`config.mk`:
```
export PLATFORM = ihp-sg13g2
export DESIGN_NAME = image_rto_core_flat
export DESIGN_NICKNAME = d
export VERILOG_FILES = /design/src/rtl/image_rto_core_if.sv /design/src/rtl/image_rto_core.sv /design/src/flat_wrapper.sv
export SDC_FILE = /design/constraint.sdc
export NUM_CORES = 2
export LEC_CHECK = 0
export BUFFER_PORTS_ARGS = -buffer_cell sg13g2_buf_2
export CAP_MARGIN = 40
export CORE_MARGIN = 20
export CORE_UTILIZATION = 47
export CTS_CLUSTER_DIAMETER = 200
export DETAILED_ROUTE_END_ITERATION = 8
export PLACE_DENSITY = 0.66
export SETUP_SLACK_MARGIN = 0.5
export SYNTH_ARGS = -nofsm -noshare
export SYNTH_HDL_FRONTEND = slang
export SYNTH_SLANG_ARGS = --single-unit
```
`constraint.sdc`:
```
create_clock -name rtio_clk -period 5.8 [get_ports rtio_clk]
set_input_delay 0.29 -clock rtio_clk [delete_from_list [all_inputs] [get_ports rtio_clk]]
set_output_delay 0.29 -clock rtio_clk [all_outputs]
set_load 0.02 [all_outputs]
```
`src/rtl/image_rto_core_if.sv`:
```
// Bridge-side push bus for image_rto_core: write strobe and entry in, full/empty status out.
interface image_rto_core_if #(
  parameter int DATA_WIDTH = 128
);
  logic                  rto_core_write;
  logic [DATA_WIDTH-1:0] rto_core_fifo_din;
  logic                  rto_core_full;
  logic                  rto_core_empty;

  modport master (output rto_core_write, rto_core_fifo_din, input rto_core_full, rto_core_empty);
  modport slave  (input rto_core_write, rto_core_fifo_din, output rto_core_full, rto_core_empty);
endinterface

```
`src/rtl/image_rto_core.sv`:
```
// Timed command consumer: buffers {ts, payload} entries and strobes each payload once counter >= ts.
// Define IMAGE_RTO_LATE_DROP_EN to discard (rather than release) entries that arrive late.
module image_rto_core #(
  parameter int FIFO_DEPTH_LOG2 = 4,
  parameter int DATA_WIDTH      = 128
) (
  input  logic                     rtio_clk,
  input  logic                     resetn,
  input  logic                     rto_core_reset,
  input  logic                     rto_core_flush,
  image_rto_core_if.slave          bridge,
  input  logic                     auto_start,
  input  logic [63:0]              counter,
  output logic                     image_cmd_valid,
  output logic [DATA_WIDTH-64-1:0] image_cmd_data,
  output logic                     late_error,
  output logic                     overflow_error,
  output logic [31:0]              fired_count
);
  localparam int DEPTH = 1 << FIFO_DEPTH_LOG2;
  localparam int PW    = DATA_WIDTH - 64;

  typedef logic [FIFO_DEPTH_LOG2-1:0] ptr_t;
  typedef logic [FIFO_DEPTH_LOG2:0]   cnt_t;
  typedef enum logic [1:0] {S_IDLE, S_LOAD, S_WAIT} state_e;

  logic [DATA_WIDTH-1:0] mem_q [DEPTH];
  ptr_t                  wr_ptr_q, rd_ptr_q;
  cnt_t                  count_q, count_d;
  logic                  full_q, empty_q;
  state_e                state_q, state_d;
  logic [63:0]           ts_q;
  logic [PW-1:0]         pl_q, data_q;
  logic                  first_q, valid_q, late_q, ovf_q;
  logic [31:0]           fired_q;
  logic                  rst, push, pop, fire, late_now, drop, rel;

  assign rst      = !resetn || rto_core_reset;
  assign push     = bridge.rto_core_write && !full_q && !rto_core_flush;
  assign late_now = (state_q == S_WAIT) && first_q && (counter > ts_q);
  assign rel      = fire && !drop;

`ifdef IMAGE_RTO_LATE_DROP_EN
  // Lateness is only judged on the first WAIT cycle; remember it across an auto_start freeze.
  logic head_late_q;
  assign drop = late_now || head_late_q;

  always_ff @(posedge rtio_clk) begin
    if (rst)                    head_late_q <= 1'b0;
    else if (state_q == S_LOAD) head_late_q <= 1'b0;
    else if (late_now)          head_late_q <= 1'b1;
  end
`else
  assign drop = 1'b0;
`endif

  always_comb begin
    state_d = state_q;
    pop     = 1'b0;
    fire    = 1'b0;
    unique case (state_q)
      S_IDLE: if (auto_start && !empty_q) begin
        pop     = 1'b1;
        state_d = S_LOAD;
      end
      S_LOAD: state_d = S_WAIT;
      S_WAIT: if (auto_start && counter >= ts_q) begin
        fire = 1'b1;
        if (!empty_q) begin
          pop     = 1'b1;
          state_d = S_LOAD;
        end else begin
          state_d = S_IDLE;
        end
      end
      default: state_d = S_IDLE;
    endcase
    // Flush discards the head and suppresses any release due this cycle.
    if (rto_core_flush) begin
      state_d = S_IDLE;
      pop     = 1'b0;
      fire    = 1'b0;
    end
  end

  always_comb begin
    count_d = count_q;
    if (push && !pop)      count_d = count_q + 1'b1;
    else if (pop && !push) count_d = count_q - 1'b1;
  end

  always_ff @(posedge rtio_clk) begin
    if (push) mem_q[wr_ptr_q] <= bridge.rto_core_fifo_din;
  end

  always_ff @(posedge rtio_clk) begin
    if (rst) begin
      state_q  <= S_IDLE;
      wr_ptr_q <= '0;
      rd_ptr_q <= '0;
      count_q  <= '0;
      full_q   <= 1'b0;
      empty_q  <= 1'b1;
      ts_q     <= '0;
      pl_q     <= '0;
      first_q  <= 1'b0;
      valid_q  <= 1'b0;
      data_q   <= '0;
      late_q   <= 1'b0;
      ovf_q    <= 1'b0;
      fired_q  <= '0;
    end else begin
      state_q <= state_d;
      if (rto_core_flush) begin
        wr_ptr_q <= '0;
        rd_ptr_q <= '0;
        count_q  <= '0;
        full_q   <= 1'b0;
        empty_q  <= 1'b1;
      end else begin
        if (push) wr_ptr_q <= wr_ptr_q + 1'b1;
        if (pop)  rd_ptr_q <= rd_ptr_q + 1'b1;
        count_q <= count_d;
        full_q  <= (count_d == cnt_t'(DEPTH));
        empty_q <= (count_d == '0);
      end
      if (pop) {ts_q, pl_q} <= mem_q[rd_ptr_q];
      first_q <= (state_q == S_LOAD) && !rto_core_flush;
      if (late_now) late_q <= 1'b1;
      if (bridge.rto_core_write && full_q && !rto_core_flush) ovf_q <= 1'b1;
      valid_q <= rel;
      if (rel) begin
        data_q  <= pl_q;
        fired_q <= fired_q + 32'd1;
      end
    end
  end

  assign bridge.rto_core_full  = full_q;
  assign bridge.rto_core_empty = empty_q;
  assign image_cmd_valid       = valid_q;
  assign image_cmd_data        = data_q;
  assign late_error            = late_q;
  assign overflow_error        = ovf_q;
  assign fired_count           = fired_q;
endmodule

```
`src/flat_wrapper.sv`:
```
// flat-port wrapper written by rule: the top's interface ports become plain ports
module image_rto_core_flat 
#(
  parameter int FIFO_DEPTH_LOG2 = 4,
  parameter int DATA_WIDTH      = 128
)
  (rtio_clk, resetn, rto_core_reset, rto_core_flush, auto_start, counter, image_cmd_valid, image_cmd_data, late_error, overflow_error, fired_count, bridge_rto_core_write, bridge_rto_core_fifo_din, bridge_rto_core_full, bridge_rto_core_empty);
  image_rto_core_if #(.DATA_WIDTH(DATA_WIDTH)) bridge_i ();
  input  logic rtio_clk;
  input  logic resetn;
  input  logic rto_core_reset;
  input  logic rto_core_flush;
  input  logic auto_start;
  input  logic [63:0] counter;
  output logic image_cmd_valid;
  output logic [DATA_WIDTH-64-1:0] image_cmd_data;
  output logic late_error;
  output logic overflow_error;
  output logic [31:0] fired_count;
  input wire logic [$bits(bridge_i.rto_core_write)-1:0] bridge_rto_core_write;
  input wire logic [$bits(bridge_i.rto_core_fifo_din)-1:0] bridge_rto_core_fifo_din;
  output wire logic [$bits(bridge_i.rto_core_full)-1:0] bridge_rto_core_full;
  output wire logic [$bits(bridge_i.rto_core_empty)-1:0] bridge_rto_core_empty;
  assign bridge_i.rto_core_write = bridge_rto_core_write;
  assign bridge_i.rto_core_fifo_din = bridge_rto_core_fifo_din;
  assign bridge_rto_core_full = bridge_i.rto_core_full;
  assign bridge_rto_core_empty = bridge_i.rto_core_empty;
  image_rto_core #(.FIFO_DEPTH_LOG2(FIFO_DEPTH_LOG2), .DATA_WIDTH(DATA_WIDTH)) u_core (.rtio_clk(rtio_clk), .resetn(resetn), .rto_core_reset(rto_core_reset), .rto_core_flush(rto_core_flush), .bridge(bridge_i), .auto_start(auto_start), .counter(counter), .image_cmd_valid(image_cmd_valid), .image_cmd_data(image_cmd_data), .late_error(late_error), .overflow_error(overflow_error), .fired_count(fired_count));
endmodule
```
==> key figures <==
Floorplanning
  – I/O pin cnt: approximately 300
  – Tap cell count: 0
  – Chip Height: 677 microns
  – Initial Utilization: 47.4%
  – Num rows: approximately 170
  – Die area: 0.458 sq mm
  – Die W: 677 microns
  – Core ar.: between 0.4 and 0.5 sq mm

Critical path
  – Most Frequent Cell on Critical Path: buf_1
  – Worst R2R Start: u_core.ts_q[55]
  – Worst-path cell chain: xor2_1 -> nor4_1 -> nand4_1 -> nor4_2 -> nand3_1 -> a21o_1 -> and4_1 -> nor3_2 -> buf_1 -> buf_1 -> buf_1 -> buf_1 -> nand2_1 -> a21oi_1
  – Slowest CP cell: nor4_1
  – Critical path launch point type: flip-flop
  – Crit-path max cell delay: ~0.47 ns
  – CP Max Fanout: 8
  – Setup crit start: u_core.ts_q[55]
  – Worst EP required: 6.13 ns
  – End of the critical path: u_core.ts_q[11]
  – Instance count on the critical path: 14
  – Worst Setup End Kind: flip-flop
  – Delay-heaviest family, CP: simple AND/OR/NAND/NOR gates
  – Reg-to-reg endpoint: u_core.ts_q[11]
  – Crit path DAT: 4.04 ns
  – Worst Setup Path Type: reg2reg
  – R2R Setup Slk: approximately 2.1 ns
  – Worst r2r path cells: 14
  – Worst Path Buf+Inv: 4

Clocking
  – Clock Sinks: 2293
  – # resized after CTS: 0
  – Post-CTS setup repair buffer count: 0
  – H-tree depth: 6
  – Max Root-Sink Buffers: 4
  – Total CTS buffers: 368
  – CTS tree: built
  – Hold Buf Count CTS: 124
  – Clk root buf: buf_16
  – Clock Latency Late Sink: approximately 0.47 ns
  – Reg clk slew, reported paths: roughly 0.020 ns

Detailed routing
  – Avg WL per Cell: 36.9 microns
  – Antenna viol nets, final: 0
  – Vias per inst: about 6.1
  – Routed wire length: 374000 microns
  – Starting DRT DRC Count: 2429
  – Pre-Repair DR Iteration Count: 5
  – DRC: 0
  – DR vias: between 60000 and 70000

Power
  – PwrDens: 166 mW/mm^2
  – Tot Pwr: 38.2 mW
  – Leakage power: 12400 nW
  – VDD IR-drop max: between 4 and 5 mV

Timing
  – Measured slew at the worst slew-check pin: 0.899 ns
  – Final Skew: 0.00995 ns
  – Final hold violations: 0
  – Final min period: 3.71 ns
  – Max-fanout violation count: 1
  – Period utilization: 64.0%
  – Slew Limit Fails: 0
  – Fmax: 269 MHz
  – Setup_tns: 0 ns
  – RSZ-0062 raised after global routing: no
  – Max-slew headroom: 64.2%
  – # setup viols final: 0

Synth
  – Mux contribution to synthesized area: 32.5%
  – Post-synth cell types: 33
  – Yosys warns: 1
  – Simple logic cell fraction of the synthesized area: roughly 3.2%
  – Post-synthesis cell area: 0.190 sq mm
  – Mean Syn Cell Area: between 20 and 30 sq um
  – Compound-Gate Fraction of Synth Area: between 1 and 1.5%
  – XOR/XNOR share of the synthesized area: 0.290%
  – Post-Syn Instances: 6925
  – Largest family of logic cells by synthesized area: multiplexers
  – Register bit total from synthesis: roughly 2300
  – Sequential share of the synthesized area: 59.0%

Cells and area
  – Syn-to-layout area delta: 20.8%
  – Nets: 10311
  – Share of layout cells above drive strength 1: 7.16%

Outcome
  – Violations in the final reports: fanout limit
  – Status: finished with violations

Global route
  – GRT Overall Usage: approximately 10%
  – Largest net degree at the start of global routing: 17
  – Antenna violations before repair: 8
  – Number of global-route vias before repair: 67853
  – First-pass GRT wire length: 550000 microns
  – Remaining global-route overflow: 0

Placed design
  – DP HPWL: 280000 microns
  – PortBufs: 298
  – Routability cong.: around 0.47

Worst hold path
  – Hold WC Path Type: in2reg
  – Worst hold path stage count: 2

Run
  – Max cap viols: 0
## logic make-up (layout without fill, tap and decap cells)
group | count (synthesis) | count (layout)
xor gates and xnor gates | 38 | 38
DFF | 2293 | 2293
AOI/OAI and AO/OA | 302 | 302
and+or+nand+nor | 737 | 737
buffers and inverters | 849 | 1777
muxes | 2705 | 2705
other | 1 | 2296
## final cells by class
cell class	instances	area, sq um
antenna	3	16.3
fill	19157	172000
inverter	47	256
clock buffer	402	18200
timing repair buffer	1328	11400
multi-input combinational	3782	71300
sequential	2293	112000
tie	2293	16600
## Yosys cell counts
cell	count	area, sq um
a21o_1	6	76.2
and3_1	7	88.9
dfrbpq_1	2293	112000
or3_1	15	191
nor4_1	20	218
buf_2	35	318
nand4_1	22	240
xnor2_1	21	305
nor3_1	15	136
buf_8	27	637
nor3_2	5	81.6
buf_16	1	45.4
nand2_1	428	3110
inv_1	47	256
buf_4	27	392
and2_1	16	145
buf_1	712	5170
nand3b_1	5	63.5
xor2_1	17	247
or4_1	3	43.5
a21oi_1	234	2120
a221oi_1	13	189
mux2_1	2065	37500
o21ai_1	44	399
mux4_1	640	24400
nor2b_1	56	508
nand3_1	23	209
nor2_1	58	421
and4_1	5	72.6
a22oi_1	5	54.2
nor4_2	3	65.3
tiehi	1	7.26
nand2b_1	56	508
## registers in the layout, summed over array words and instances, names as in the netlist
signal                        flops
u_core.late_error                 1
u_core.image_cmd_data            64
u_core.ts_q                      64
u_core.fired_count               32
u_core.bridge.rto_core_empty      1
u_core.state_q                    2
u_core.bridge.rto_core_full       1
u_core.wr_ptr_q                   4
u_core.first_q                    1
u_core.image_cmd_valid            1
u_core.count_q                    5
u_core.mem_q                   2048
u_core.overflow_error             1
u_core.rd_ptr_q                   4
u_core.pl_q                      64
## routing by layer
| layer | track usage, % | vias to the layer above | wire [microns] |
|---|---|---|---|
| Metal5 | 0 | - | 64 |
| Metal4 | 0.110 | 8 | 4680 |
| Metal3 | 17.0 | 542 | 167000 |
| Metal2 | 24.7 | 29047 | 202000 |
| Metal1 | - | 31853 | - |
## where the power goes
group | switching, mW | internal, mW | total [mW]
registers | 0.125 | 21.9 | 22.0
logic | 0.584 | 0.560 | 1.15
clock network | 4.96 | 10.1 | 15.0
total | 5.67 | 32.5 | 38.2
## placed cells by master, fill, tap and decap left out, types with 58 or more instances in the layout
| master | count |
|---|---|
| a21oi_1 | 234 |
| buf_1 | 888 |
| buf_16 | 401 |
| buf_2 | 315 |
| dfrbpq_1 | 2293 |
| dlygate4sd3_1 | 124 |
| mux2_1 | 2065 |
| mux4_1 | 640 |
| nand2_1 | 428 |
| nor2_1 | 58 |
| tiehi | 2293 |
## worst register-to-register path, delay by kind of cell (launching register included)
family / cells / stage delay, ns
AO/OA/AOI/OAI: 2 / 0.35
AND/OR/NAND/NOR: 7 / 2.03
flip-flops: 1 / 0.20
XOR/XNOR: 1 / 0.12
buffers and inverters: 4 / 0.89
## through the flow
step / hold slack [ns] / utilization, % / setup WS, ns / cell area, sq um / cells
after global routing: 0.000939 / 57.3 / 1.53 / 230000 / 10145
after CTS: 0.00726 / 57.3 / 1.83 / 230000 / 10145
after detailed placement: 0.283 / 52.2 / 1.70 / 210000 / 9619
after floorplan: 0.273 / - / 3.80 / 207000 / 9217
final: 0.157 / 57.3 / 2.09 / 230000 / 10148
after global placement: 0.274 / 52.2 / 1.81 / 210000 / 9619
## worst min-delay path by stage
stage / start / endpoint / slack [ns]
5_1_grt: bridge_rto_core_fifo_din[28] / u_core.mem_q[4][28] / 0.0009
3_5_place_dp: u_core.pl_q[38] / u_core.image_cmd_data[38] / 0.28
4_1_cts: bridge_rto_core_fifo_din[28] / u_core.mem_q[4][28] / 0.007
6_report: bridge_rto_core_fifo_din[28] / u_core.mem_q[4][28] / 0.16
3_3_place_gp: u_core.overflow_error / u_core.overflow_error / 0.27
2_1_floorplan: u_core.pl_q[10] / u_core.image_cmd_data[10] / 0.27
No activity file was read; power rests on OpenSTA's default activity.
